`src/rtl/i2s_tdm_tx_if.sv`:
```
// rtl/i2s_tdm_tx_if.sv - PCM sample write port for the I2S/TDM transmitter
interface i2s_tdm_tx_if #(
  parameter int SAMPLE_WIDTH = 16
);
  logic [SAMPLE_WIDTH-1:0] SampleData;
  logic                    SampleValid;
  logic                    SampleReady;

  modport master (output SampleData, output SampleValid, input SampleReady);
  modport slave  (input SampleData, input SampleValid, output SampleReady);
endinterface

```
`src/rtl/i2s_tdm_tx.sv`:
```
// rtl/i2s_tdm_tx.sv - FIFO-buffered I2S / left-justified TDM serialiser for the DAC path
module i2s_tdm_tx #(
  parameter int SAMPLE_WIDTH = 16,
  parameter int SLOT_WIDTH   = 16,
  parameter int CHANNELS     = 2,
  parameter int CLK_DIV      = 4,
  parameter int FIFO_DEPTH   = 8,
  parameter int MODE         = 0
) (
  input  logic                        MasterCLK,
  input  logic                        Reset,
  input  logic                        Enable,
  i2s_tdm_tx_if.slave                 smp,
  output logic [$clog2(FIFO_DEPTH):0] FifoLevel,
  output logic                        Underrun,
  output logic                        DAC_I2S_CLK,
  output logic                        DAC_I2S_WS,
  output logic                        DAC_I2S_DATA
);

  localparam int FRAME_BITS = CHANNELS * SLOT_WIDTH;
  localparam int BW = $clog2(FRAME_BITS);
  localparam int FW = CHANNELS * SAMPLE_WIDTH;
  localparam int IW = $clog2(FW);
  localparam int DW = (CLK_DIV > 1) ? $clog2(CLK_DIV) : 1;
  localparam int PW = $clog2(FIFO_DEPTH);
  localparam int LW = PW + 1;

  // Reset asserts asynchronously but releases only after two clean clock edges.
  logic [1:0] rst_sync;
  logic       rst_n;

  always_ff @(posedge MasterCLK or negedge Reset) begin
    if (!Reset) rst_sync <= 2'b00;
    else        rst_sync <= {rst_sync[0], 1'b1};
  end
  assign rst_n = rst_sync[1];

  logic [SAMPLE_WIDTH-1:0] mem [FIFO_DEPTH];
  logic [PW-1:0]           wr_ptr, rd_ptr;
  logic                    wr_en, can_pop, pop;
  logic [FW-1:0]           fifo_frame;

  assign smp.SampleReady = (FifoLevel < LW'(FIFO_DEPTH));
  assign wr_en           = smp.SampleValid && smp.SampleReady;
  assign can_pop         = (FifoLevel >= LW'(CHANNELS));

  // Slot 0 occupies the MSBs so the frame vector reads in transmit order.
  always_comb begin
    fifo_frame = '0;
    for (int c = 0; c < CHANNELS; c++)
      fifo_frame[(CHANNELS-1-c)*SAMPLE_WIDTH +: SAMPLE_WIDTH] = mem[rd_ptr + PW'(c)];
  end

  always_ff @(posedge MasterCLK) begin
    if (wr_en) mem[wr_ptr] <= smp.SampleData;
  end

  always_ff @(posedge MasterCLK or negedge rst_n) begin
    if (!rst_n) begin
      wr_ptr    <= '0;
      rd_ptr    <= '0;
      FifoLevel <= '0;
    end else begin
      if (wr_en) wr_ptr <= wr_ptr + PW'(1);
      if (pop)   rd_ptr <= rd_ptr + PW'(CHANNELS);
      FifoLevel <= FifoLevel + LW'(wr_en) - (pop ? LW'(CHANNELS) : '0);
    end
  end

  function automatic logic frame_bit(input logic [FW-1:0] f, input logic [BW-1:0] p);
    int unsigned pi, s, k;
    pi = 32'(p);
    s  = pi / SLOT_WIDTH;
    k  = pi % SLOT_WIDTH;
    if (k >= SAMPLE_WIDTH) return 1'b0;
    return f[IW'(FW - 1 - (s * SAMPLE_WIDTH + k))];
  endfunction

  logic          active;
  logic [DW-1:0] div_cnt;
  logic [BW-1:0] bit_cnt, nbit, pos;
  logic [FW-1:0] frame_q, frame_next, src;
  logic          adv, load;

  always_comb begin
    adv  = 1'b0;
    nbit = bit_cnt;
    if (!active) begin
      adv  = 1'b1;
      nbit = '0;
    end else if (DAC_I2S_CLK && div_cnt == DW'(CLK_DIV - 1)) begin
      adv  = 1'b1;
      nbit = (bit_cnt == BW'(FRAME_BITS - 1)) ? '0 : bit_cnt + BW'(1);
    end
    load = Enable && adv && (nbit == '0);
    pop  = load && can_pop;
    frame_next = frame_q;
    if (load) frame_next = can_pop ? fifo_frame : '0;
    // In I2S mode bit 0 of a frame still carries the previous frame's last bit.
    if (MODE == 0) begin
      pos = (nbit == '0) ? BW'(FRAME_BITS - 1) : nbit - BW'(1);
      src = (nbit == '0) ? frame_q : frame_next;
    end else begin
      pos = nbit;
      src = frame_next;
    end
  end

  always_ff @(posedge MasterCLK or negedge rst_n) begin
    if (!rst_n) begin
      active       <= 1'b0;
      div_cnt      <= '0;
      bit_cnt      <= '0;
      frame_q      <= '0;
      Underrun     <= 1'b0;
      DAC_I2S_CLK  <= 1'b0;
      DAC_I2S_WS   <= 1'b0;
      DAC_I2S_DATA <= 1'b0;
    end else if (!Enable) begin
      active       <= 1'b0;
      div_cnt      <= '0;
      bit_cnt      <= '0;
      frame_q      <= '0;
      Underrun     <= 1'b0;
      DAC_I2S_CLK  <= 1'b0;
      DAC_I2S_WS   <= 1'b0;
      DAC_I2S_DATA <= 1'b0;
    end else begin
      active   <= 1'b1;
      Underrun <= load && !can_pop;
      if (active) begin
        if (div_cnt == DW'(CLK_DIV - 1)) begin
          div_cnt     <= '0;
          DAC_I2S_CLK <= ~DAC_I2S_CLK;
        end else begin
          div_cnt <= div_cnt + DW'(1);
        end
      end
      if (adv) begin
        bit_cnt      <= nbit;
        frame_q      <= frame_next;
        DAC_I2S_WS   <= (nbit >= BW'(FRAME_BITS / 2));
        DAC_I2S_DATA <= frame_bit(src, pos);
      end
    end
  end

endmodule

```
`src/flat_wrapper.sv`:
```
// flat-port wrapper written by rule: the top's interface ports become plain ports
module i2s_tdm_tx_flat 
#(
  parameter int SAMPLE_WIDTH = 16,
  parameter int SLOT_WIDTH   = 16,
  parameter int CHANNELS     = 2,
  parameter int CLK_DIV      = 4,
  parameter int FIFO_DEPTH   = 8,
  parameter int MODE         = 0
)
  (MasterCLK, Reset, Enable, FifoLevel, Underrun, DAC_I2S_CLK, DAC_I2S_WS, DAC_I2S_DATA, smp_SampleData, smp_SampleValid, smp_SampleReady);
  i2s_tdm_tx_if #(.SAMPLE_WIDTH(SAMPLE_WIDTH)) smp_i ();
  input  logic MasterCLK;
  input  logic Reset;
  input  logic Enable;
  output logic [$clog2(FIFO_DEPTH):0] FifoLevel;
  output logic Underrun;
  output logic DAC_I2S_CLK;
  output logic DAC_I2S_WS;
  output logic DAC_I2S_DATA;
  input wire logic [$bits(smp_i.SampleData)-1:0] smp_SampleData;
  input wire logic [$bits(smp_i.SampleValid)-1:0] smp_SampleValid;
  output wire logic [$bits(smp_i.SampleReady)-1:0] smp_SampleReady;
  assign smp_i.SampleData = smp_SampleData;
  assign smp_i.SampleValid = smp_SampleValid;
  assign smp_SampleReady = smp_i.SampleReady;
  i2s_tdm_tx #(.SAMPLE_WIDTH(SAMPLE_WIDTH), .SLOT_WIDTH(SLOT_WIDTH), .CHANNELS(CHANNELS), .CLK_DIV(CLK_DIV), .FIFO_DEPTH(FIFO_DEPTH), .MODE(MODE)) u_core (.MasterCLK(MasterCLK), .Reset(Reset), .Enable(Enable), .smp(smp_i), .FifoLevel(FifoLevel), .Underrun(Underrun), .DAC_I2S_CLK(DAC_I2S_CLK), .DAC_I2S_WS(DAC_I2S_WS), .DAC_I2S_DATA(DAC_I2S_DATA));
endmodule
```
`config.mk`:
```
export PLATFORM = ihp-sg13g2
export DESIGN_NAME = i2s_tdm_tx_flat
export DESIGN_NICKNAME = d
export VERILOG_FILES = /design/src/rtl/i2s_tdm_tx_if.sv /design/src/rtl/i2s_tdm_tx.sv /design/src/flat_wrapper.sv
export SDC_FILE = /design/constraint.sdc
export NUM_CORES = 1
export LEC_CHECK = 0
export ABC_AREA = 1
export BUFFER_PORTS_ARGS = -buffer_cell sg13g2_buf_2
export CAP_MARGIN = 20
export CORE_MARGIN = 20
export CORE_UTILIZATION = 56
export DETAILED_ROUTE_END_ITERATION = 8
export HOLD_SLACK_MARGIN = 0.05
export PLACE_DENSITY = 0.76
export SYNTH_ARGS = -nofsm -noshare
export SYNTH_HDL_FRONTEND = slang
export SYNTH_SLANG_ARGS = --single-unit
```
`constraint.sdc`:
```
create_clock -name MasterCLK -period 4.5 [get_ports MasterCLK]
set_input_delay 0.9 -clock MasterCLK [delete_from_list [all_inputs] [get_ports MasterCLK]]
set_output_delay 0.9 -clock MasterCLK [all_outputs]
set_load 0.02 [all_outputs]
```
# After elaboration in Yosys (flattened, before gate mapping)
# Memories as Yosys holds them, arrays and structs flattened.
# Cells that the tools add are included.
# totals
in_bits	20
word_cells	78
ff_bits	56
out_inout_bits	9
ram_bits	128
memories	1
# classes
n_lt_le_gt_ge	5
reduce_logical	9
n_eq_ne	5
bitwise_logic	1
n_mux	35
add_sub_neg	10
# mem_list
memory	words	word_bits	read_ports	rd_ports_with_merged_regs	write_ports	line	source
u_core.mem	8	16	2	0	1	i2s_tdm_tx.sv:39	logic [SAMPLE_WIDTH-1:0] mem [FIFO_DEPTH];
# ops
cell	n
$mux 32	5
$mux 5	6
$mux 1	19
$mux 2	4
$add 3x1->3 const B	2
$logic_and 1x1->1	6
$lt 5x6->1 const B	1
$ne 2x1->1 const B	3
$add 5x1->5 const B	1
$add 5x4->5	1
$bmux 1 s5	1
$eq 5x5->1 const B	1
$ge 4x5->1 const B	1
$ge 5x5->1 const B	1
$logic_not 5->1	1
$sub 5x1->5 const B	1
$sub 5x5->5 const A	1
$add 4x1->4	1
$ge 4x2->1 const B	1
$lt 4x4->1 const B	1
$sub 4x4->4	1
$add 3x2->3 const B	1
$add 2x1->2 const B	1
$eq 2x2->1 const B	1
3 further kinds	3

# Logic depth before layout (Yosys ltp)
# Gate-level depths: netlist (run 1).
# depth
word_depth	13
mapped_depth	17
depth_no_buf	15

# Least setup slack after synthesis (run 1)
# No wires, ideal clock.
# synth_timing
kind	input-to-reg
startpoint	input Enable
endpoint	register u_core.frame_q[27]
setup_time_ns	0.128
required_time_ns	4.372
t_arrival_ns	1.691
slack_ns	2.681
path_buffers	3
stages	12
path_cell_list	inv_1 -> nor2_1 -> a21oi_1 -> inv_1 -> nand3_1 -> buf_4 -> inv_4 -> nand2_2 -> buf_4 -> buf_8 -> or3_1 -> a21oi_2
# synth_via
elab_chain_len	5
word_cells_on_any_way	6
cone_classes	1 x eq/ne; 3 x mux; 2 x reduce/logical
# synth_rtl
item	line	source
start, declared	flat_wrapper.sv:15	input logic Enable;
$logic_and 1x1->1 (2 in a row)	i2s_tdm_tx.sv:96	load = Enable && adv && (nbit == '0);
$mux 32	i2s_tdm_tx.sv:99	if (load) frame_next = can_pop ? fifo_frame : '0;
$mux 32	i2s_tdm_tx.sv:140	if (adv) begin
$mux 32	i2s_tdm_tx.sv:120	end else if (!Enable) begin
end signal, assigned	i2s_tdm_tx.sv:142	frame_q <= frame_next;
end, declared	i2s_tdm_tx.sv:83	logic [FW-1:0] frame_q, frame_next, src;
# Several ways; a longest one is shown, not always the timed one. The select of a mux whose other input is x is not followed.
# A chain may end at the register's enable or synchronous reset.

# Worst setup path in the final report (run 1)
# layout_timing
startpoint	register u_core.DAC_I2S_CLK
endpoint	register u_core.frame_q[9]
# layout_via
elab_chain_len	8
word_cells_on_any_way	12
cone_classes	1 x eq/ne; 7 x mux; 4 x reduce/logical
# layout_rtl
item	line	source
start, declared	i2s_tdm_tx.sv:16	output logic DAC_I2S_CLK,
start signal, assigned	i2s_tdm_tx.sv:135	DAC_I2S_CLK <= ~DAC_I2S_CLK;
$logic_and 1x1->1 (*)	i2s_tdm_tx.sv:92	end else if (DAC_I2S_CLK && div_cnt == DW'(CLK_DIV - 1)) begin
$mux 5 / $mux 1 (equally long branches)	i2s_tdm_tx.sv:92	
$mux 5 / $mux 1 (equally long branches)	i2s_tdm_tx.sv:89	if (!active) begin
$logic_not 5->1 / $logic_and 1x1->1 (equally long branches)	i2s_tdm_tx.sv:96	
$logic_and 1x1->1	i2s_tdm_tx.sv:96	
$mux 32	i2s_tdm_tx.sv:99	
$mux 32	i2s_tdm_tx.sv:140	
$mux 32	i2s_tdm_tx.sv:120	
# Every way passes the cells marked *; elsewhere a longest branch is shown, timed or not. The select of a mux whose other input is x is not followed.

==> results of run 1 <==
## kinds of logic (layout without fill, tap and decap cells)
| group | count (synthesis) | in the layout | synth area share |
|---|---|---|---|
| AO/OA/AOI/OAI | 305 | 305 | 0.201 |
| XOR/XNOR | 11 | 11 | 0.0102 |
| buffers and inverters | 110 | 217 | 0.0508 |
| flip-flops | 182 | 182 | 0.571 |
| other | 1 | 129 | 0.000465 |
| AND/OR/NAND/NOR | 317 | 317 | 0.167 |
## final timing paths
| path | start | endpoint | cells past startpoint |
|---|---|---|---|
| worst max register to register | u_core.DAC_I2S_CLK | u_core.frame_q[9] | 17 |
| worst min register to register | u_core.rst_sync[0] | u_core.rst_sync[1] | 0 |
| min in group asynchronous | u_core.rst_sync[1] | u_core.FifoLevel[0] | 0 |
| worst max-delay path | u_core.DAC_I2S_CLK | u_core.frame_q[9] | 17 |
| max in group asynchronous | u_core.rst_sync[1] | u_core.frame_q[13] | 4 |
| worst min-delay path | u_core.rst_sync[0] | u_core.rst_sync[1] | 0 |
## sequential cells by signal, summed over array words and instances (netlist names)
name	flops
u_core.wr_ptr	3
u_core.active	1
u_core.frame_q	32
u_core.FifoLevel	4
u_core.bit_cnt	5
u_core.rd_ptr	2
u_core.rst_sync	2
u_core.Underrun	1
u_core.DAC_I2S_DATA	1
u_core.div_cnt	2
u_core.DAC_I2S_CLK	1
u_core.mem	128
## layer usage
metal	GRT usage	vias up
Metal4	0	0
Metal3	0.155	76
Metal5	0	-
Metal2	0.218	3107
Metal1	-	3585
## cell type report
type | instances | area share
Clock buffer | 49 | 0.0816
Clock inverter | 10 | 0.00295
Inverter | 44 | 0.0133
Multi-Input combinational cell | 633 | 0.320
Sequential cell | 182 | 0.484
Tie cell | 129 | 0.0508
Timing Repair Buffer | 114 | 0.0476
## report_power, final
part,switching [W],internal (W),total [W]
clock network,0.000514,0.00106,0.00158
registers,0.000238,0.00306,0.00330
logic,0.000719,0.000486,0.00121
## through the flow
stage / cell area [µm²] / hold WS (ns) / cells / util
floorplan: 16500 / 0.184 / 1054 / -
global placement: 16900 / 0.189 / 1102 / 0.623
detailed placement: 16900 / 0.187 / 1102 / 0.623
CTS: 18400 / 0.198 / 1161 / 0.681
global route: 18400 / 0.204 / 1161 / 0.681
finish: 18400 / 0.194 / 1161 / 0.681
## cell usage in the layout, fill, tap and decap left out
| cell | Yosys | layout |
|---|---|---|
| buf_2 | 3 | 28 |
| tiehi | 1 | 129 |
| nor2b_1 | 14 | 14 |
| buf_8 | 3 | 33 |
| a21oi_1 | 128 | 128 |
| nand2_2 | 3 | 3 |
| nand2b_1 | 3 | 3 |
| nand2_1 | 154 | 154 |
| a21o_1 | 64 | 64 |
| xor2_1 | 2 | 2 |
| buf_1 | 58 | 86 |
| nor3_2 | 1 | 1 |
| nor2_1 | 75 | 75 |
| a21oi_2 | 24 | 24 |
| a22oi_1 | 1 | 1 |
| dfrbpq_1 | 182 | 182 |
| buf_16 | 0 | 16 |
| or3_1 | 32 | 32 |
| nor2_2 | 5 | 5 |
| xnor2_1 | 9 | 9 |
| nand4_1 | 1 | 1 |
| nand3_1 | 22 | 22 |
| o21ai_1 | 88 | 88 |
| inv_1 | 43 | 53 |
| nand3b_1 | 2 | 2 |
| inv_4 | 1 | 1 |
| nor3_1 | 5 | 5 |
==> reports/qor.yml, run 1 <==
clock_tree:
  cts.reportedPaths.clkPinSlew_ns: 0.03
  cts_tree: "done"
  insertion_delay_ns: 0.37
  cts_sinks: 182
  cts_inserted_buffers: 49
  root_buffer: "buf_8"
  postCtsSetupBuffers: 0
  postCtsHoldBufs: 0
  cts_resized: 0
  cts.path.max_buffers: 3
  cts_max_level: 5
run_status:
  violations: "fanout limit"
  status: "finished with violations"
grt:
  grtUsageTotal: 0.0917
  grt_max_degree: 17
  overflow: 0
  grt_pass1_vias: 7078
  grt_pass1_wl_mm: 45.1
  antenna_found_initial: 0
yosys:
  syn_inst: 926
  synth_most_common_cell: "dfrbpq_1"
  syn_area_per_cell_um2: 16.9
  synth-seq-area-share: 0.571
  syn_area_um2: 15600
  yosysTopAreaCellShare: 0.571
  yosys_warnings: 1
  synthFlopType: "dfrbpq_1"
  synth_commonest_cells: "182 x dfrbpq_1, 154 x nand2_1, 128 x a21oi_1"
  synthTopCellsByArea: "dfrbpq_1 57%, a21oi_1 7.4%, nand2_1 7.2%"
  synth_cell_types: 27
  ys_ff_latch: 182
  post-synth-top-area-cell: "dfrbpq_1"
sta:
  drv_fanout: 1
  finalWorstSetupSlack_ns: 2.26
  rsz0062_at_grt: "no"
  clock_skew_ns: 0.00687
  slew_headroom: 0.836
  finalHoldViolCount: 0
  maxSlewViolCount: 0
  timing.fmax_mhz: 446
  fin_tns_setup_ns: 0
  timing_worst_slew_pin_value_ns: 0.411
  min_period_over_period: 0.499
  setup_viol: 0
  timing.final.crit_period_ns: 2.24
finish:
  drive_gt1_frac: 0.0956
  fillCellCount: 1299
  regArea_um2: 8920
  multiInputGateArea_um2: 5900
  diodes: 0
  area_growth_pct: 18.0
  nets: 1173
power_and_ir_drop:
  powerDensity_nw_per_um2: 330
  power_leakage_nw: 648
  ir_drop_mv: 3.19
  power_w: 0.00608
floorplan:
  initial_core_util: 0.577
  num_rows: 43
  taps: 0
  fp.dieArea_um2: 42800
  die_h_um: 207
  die_w_um: 207
  placeableCoreArea_um2: 27100
  io-pin-count: 29
placed_design:
  place_ws_ns: 1.98
  dp.final_hpwl_mm: 21.0
  globalplace.congestion: 0.498
  portBuffers: 28
drt:
  wl_metal2_mm: 14.3
  vias: 6768
  viasPerCell: 5.83
  wl_per_cell_um: 24.5
  wl_metal4_um: 514
  top_layer: "Metal4"
  first_pass_iters: 4
  antenna_left: 0
  drt_iter0_markers: 258
  drc: 0
  wl_mm: 28.5
  metal3_length_mm: 13.7
critical_path:
  path_buf_inv: 7
  critical_path_class: "flop to flop"
  endpoint_kind: "flop"
  reg2reg_slack_ns: 2.26
  start_kind: "flop"
  cp.required_ns: 4.74
  path_cells: "inv_1 -> nor2_2 -> inv_1 -> nand2_1 -> nand2_1 -> inv_1 -> nor2_2 -> nand2_2 -> nor2_2 -> nand3_1 -> inv_4 -> nand2_2 -> buf_1 -> buf_1 -> buf_1 -> or3_1 -> a21oi_1"
  crit_fanout: 8
  cpMaxStageDelayCell: "nand3_1"
  cpPeakStageDelay_ns: 0.33
  worstPathArrival_ns: 2.49
  path_delay_family: "simple AND/OR/NAND/NOR gates"
flow_run:
  drv_cap: 0
hold_path:
  hp-class: "flop to flop"
No activity file was read; power rests on OpenSTA's default activity.
==> inputs of run 2 (changes only) <==
--- a/config.mk
+++ b/config.mk
@@ -5,14 +5,14 @@
 export SDC_FILE = /design/constraint.sdc
 export NUM_CORES = 1
 export LEC_CHECK = 0
-export ABC_AREA = 1
+export ABC_AREA = 0
 export BUFFER_PORTS_ARGS = -buffer_cell sg13g2_buf_2
 export CAP_MARGIN = 20
 export CORE_MARGIN = 20
-export CORE_UTILIZATION = 56
+export CORE_UTILIZATION = 55
 export DETAILED_ROUTE_END_ITERATION = 8
 export HOLD_SLACK_MARGIN = 0.05
-export PLACE_DENSITY = 0.76
+export PLACE_DENSITY = 0.78
 export SYNTH_ARGS = -nofsm -noshare
 export SYNTH_HDL_FRONTEND = slang
 export SYNTH_SLANG_ARGS = --single-unit
==> constraint.sdc (replaced) <==
create_clock -name MasterCLK -period 1.9 [get_ports MasterCLK]
set_input_delay 0.38 -clock MasterCLK [delete_from_list [all_inputs] [get_ports MasterCLK]]
set_output_delay 0.38 -clock MasterCLK [all_outputs]
set_load 0.02 [all_outputs]
==> reports/qor.yml, run 2 <==
critical_path:
  cp.required_ns: 2.16
  r2r_cells: 8
  crit_fanout: 8
  start_kind: "flop"
  rr_startpoint: "u_core.div_cnt[0]"
  timing.rr.end: "u_core.frame_q[25]"
  worstPathArrival_ns: 1.97
  endpoint_kind: "flop"
  critical_path_class: "flop to flop"
  reg2reg_slack_ns: 0.19
clock_tree:
  insertion_delay_ns: 0.37
  cts_resized: 0
  cts_inserted_buffers: 49
  cts_sinks: 182
  root_buffer: "buf_8"
  postCtsSetupBuffers: 0
  cts_max_level: 5
  cts_tree: "done"
  postCtsHoldBufs: 0
  cts.path.max_buffers: 3
  cts.reportedPaths.clkPinSlew_ns: 0.03
sta:
  fin_tns_setup_ns: 0
  drv_fanout: 1
  min_period_over_period: 0.899
  timing.fmax_mhz: 586
  clock_skew_ns: 0.00466
  timing.final.crit_period_ns: 1.71
  finalWorstSetupSlack_ns: 0.193
  hold_ws_ns: 0.126
  setup_viol: 0
  finalHoldViolCount: 0
  timing_worst_slew_pin_value_ns: 0.359
  slew_headroom: 0.857
  rsz0062_at_grt: "no"
  maxSlewViolCount: 0
hold_path:
  hp-class: "input port to flop"
  holdPathEnd: "u_core.active"
  whs_path_depth: 1
  hp-start: "Enable"
yosys:
  yosysTopAreaCellShare: 0.563
  post-synth-top-area-cell: "dfrbpq_1"
  ys_ff_latch: 182
  syn_area_per_cell_um2: 23.1
  syn_inst: 686
  syn_area_um2: 15800
  synth_most_common_cell: "dfrbpq_1"
  synth_commonest_cells: "182 x dfrbpq_1, 133 x mux2_1, 40 x inv_1"
  synthFlopType: "dfrbpq_1"
  yosys_warnings: 1
  synthTopCellsByArea: "dfrbpq_1 56%, mux2_1 15%, mux4_1 7.7%"
  synth_cell_types: 33
  synth-seq-area-share: 0.563
grt:
  overflow: 0
  antenna_found_initial: 0
  grt_pass1_wl_mm: 42.5
  grt_pass1_vias: 6093
  grt_max_degree: 17
  grtUsageTotal: 0.0833
drt:
  wl_metal2_mm: 13.9
  viasPerCell: 6.44
  drc: 0
  first_pass_iters: 4
  metal3_length_mm: 11.7
  vias: 5859
  antenna_left: 0
  drt_iter0_markers: 334
  wl_mm: 26.9
  wl_metal4_mm: 1.34
  top_layer: "Metal5"
  wl_per_cell_um: 29.5
floorplan:
  placeableCoreArea_um2: 28200
  die_h_um: 210
  fp.dieArea_um2: 44000
  taps: 0
  die_w_um: 210
  num_rows: 44
  initial_core_util: 0.562
  io-pin-count: 29
finish:
  regMostFlops: "u_core.mem"
  multiInputGateArea_um2: 5880
  nets: 922
  fillCellCount: 1269
  largest_register_ffs: 128
  drive_gt1_frac: 0.115
  diodes: 0
  area_growth_pct: 16.7
  reg_top3: "u_core.mem x128, u_core.frame_q x32, u_core.bit_cnt x5"
  layout_commonest_cell: "dfrbpq_1"
  regArea_um2: 8920
  final_cell_mix: "182 x dfrbpq_1, 133 x mux2_1, 129 x tiehi"
run_status:
  violations: "fanout limit"
  status: "finished with violations"
placed_design:
  dp.final_hpwl_mm: 19.9
  portBuffers: 28
  globalplace.congestion: 0.520
  place_ws_ns: 0.182
power_and_ir_drop:
  ir_drop_mv: 16.3
  power_leakage_nw: 735
  powerDensity_nw_per_um2: 781
flow_run:
  drv_cap: 0
[run 2: cell count changes after synthesis, moves of 26 or more]
cell and delta:
or3_1 -32, mux4_1 +32, buf_1 -26, a21oi_1 -117, a22oi_1 +38, o21ai_1 -67, a21o_1 -62, nor2_1 -59
nand2_1 -129, mux2_1 +133
[run 2: layout make-up]
type | count | area share
flip-flops and latches | 182 | 0.483
multi-input cells | 390 | 0.318
clock buffers | 49 | 0.0814
repair buffers | 108 | 0.0515
tie cells | 129 | 0.0507
inverters | 42 | 0.0126
clock inverters | 10 | 0.00295
[run 2: worst max path at each step]
stage | start | to | slack [ns] | cells past startpoint
after floorplan | smp_SampleValid | u_core.mem[3][0] | 0.56 | 7
final | u_core.div_cnt[0] | u_core.frame_q[25] | 0.19 | 8
after detailed placement | smp_SampleValid | u_core.mem[0][7] | 0.18 | 8
after global routing | u_core.bit_cnt[2] | u_core.frame_q[25] | 0.06 | 8
after global placement | smp_SampleValid | u_core.mem[1][14] | 0.21 | 8
after CTS | u_core.div_cnt[0] | u_core.frame_q[25] | 0.21 | 8
[run 2: logic make-up (layout without fill, tap and decap cells)]
| kind of cell | Yosys count | count (layout) | synth area share |
|---|---|---|---|
| xor gates and xnor gates | 15 | 15 | 0.0138 |
| and+or+nand+nor | 131 | 131 | 0.0762 |
| other | 1 | 129 | 0.000458 |
| DFF | 182 | 182 | 0.563 |
| buffers and inverters | 113 | 209 | 0.0646 |
| AOI/OAI and AO/OA | 79 | 79 | 0.0522 |
| muxes | 165 | 165 | 0.229 |
[run 2: stage by stage]
step                      cell area, µm²  utilization  total power, W  instances
after floorplan                    16800            -         0.00997        814
after CTS                          18500        0.656          0.0145        910
after global routing               18500        0.656          0.0150        910
after global placement             16900        0.600          0.0106        851
after detailed placement           16900        0.600          0.0107        851
final                              18500        0.656          0.0144        910
[run 2: layer usage]
metal | vias up | global-route usage
Metal5 | - | 0
Metal4 | 4 | 0.00121
Metal3 | 222 | 0.130
Metal2 | 2687 | 0.211
Metal1 | 2946 | -
[run 2: worst max-delay path, cell delays in order (launching register included)]
cell      delay [ns]
dfrbpq_1        0.23
and3_1          0.24
nand4_1         0.17
a21o_1          0.22
nor2_1          0.24
buf_2           0.19
buf_1           0.17
a22oi_1         0.09
inv_1           0.04
[run 2: report_power, final]
part           internal, W  switching (W)
clock              0.00251        0.00122
sequential         0.00740       0.000681
combinational      0.00164       0.000993
total               0.0115        0.00289
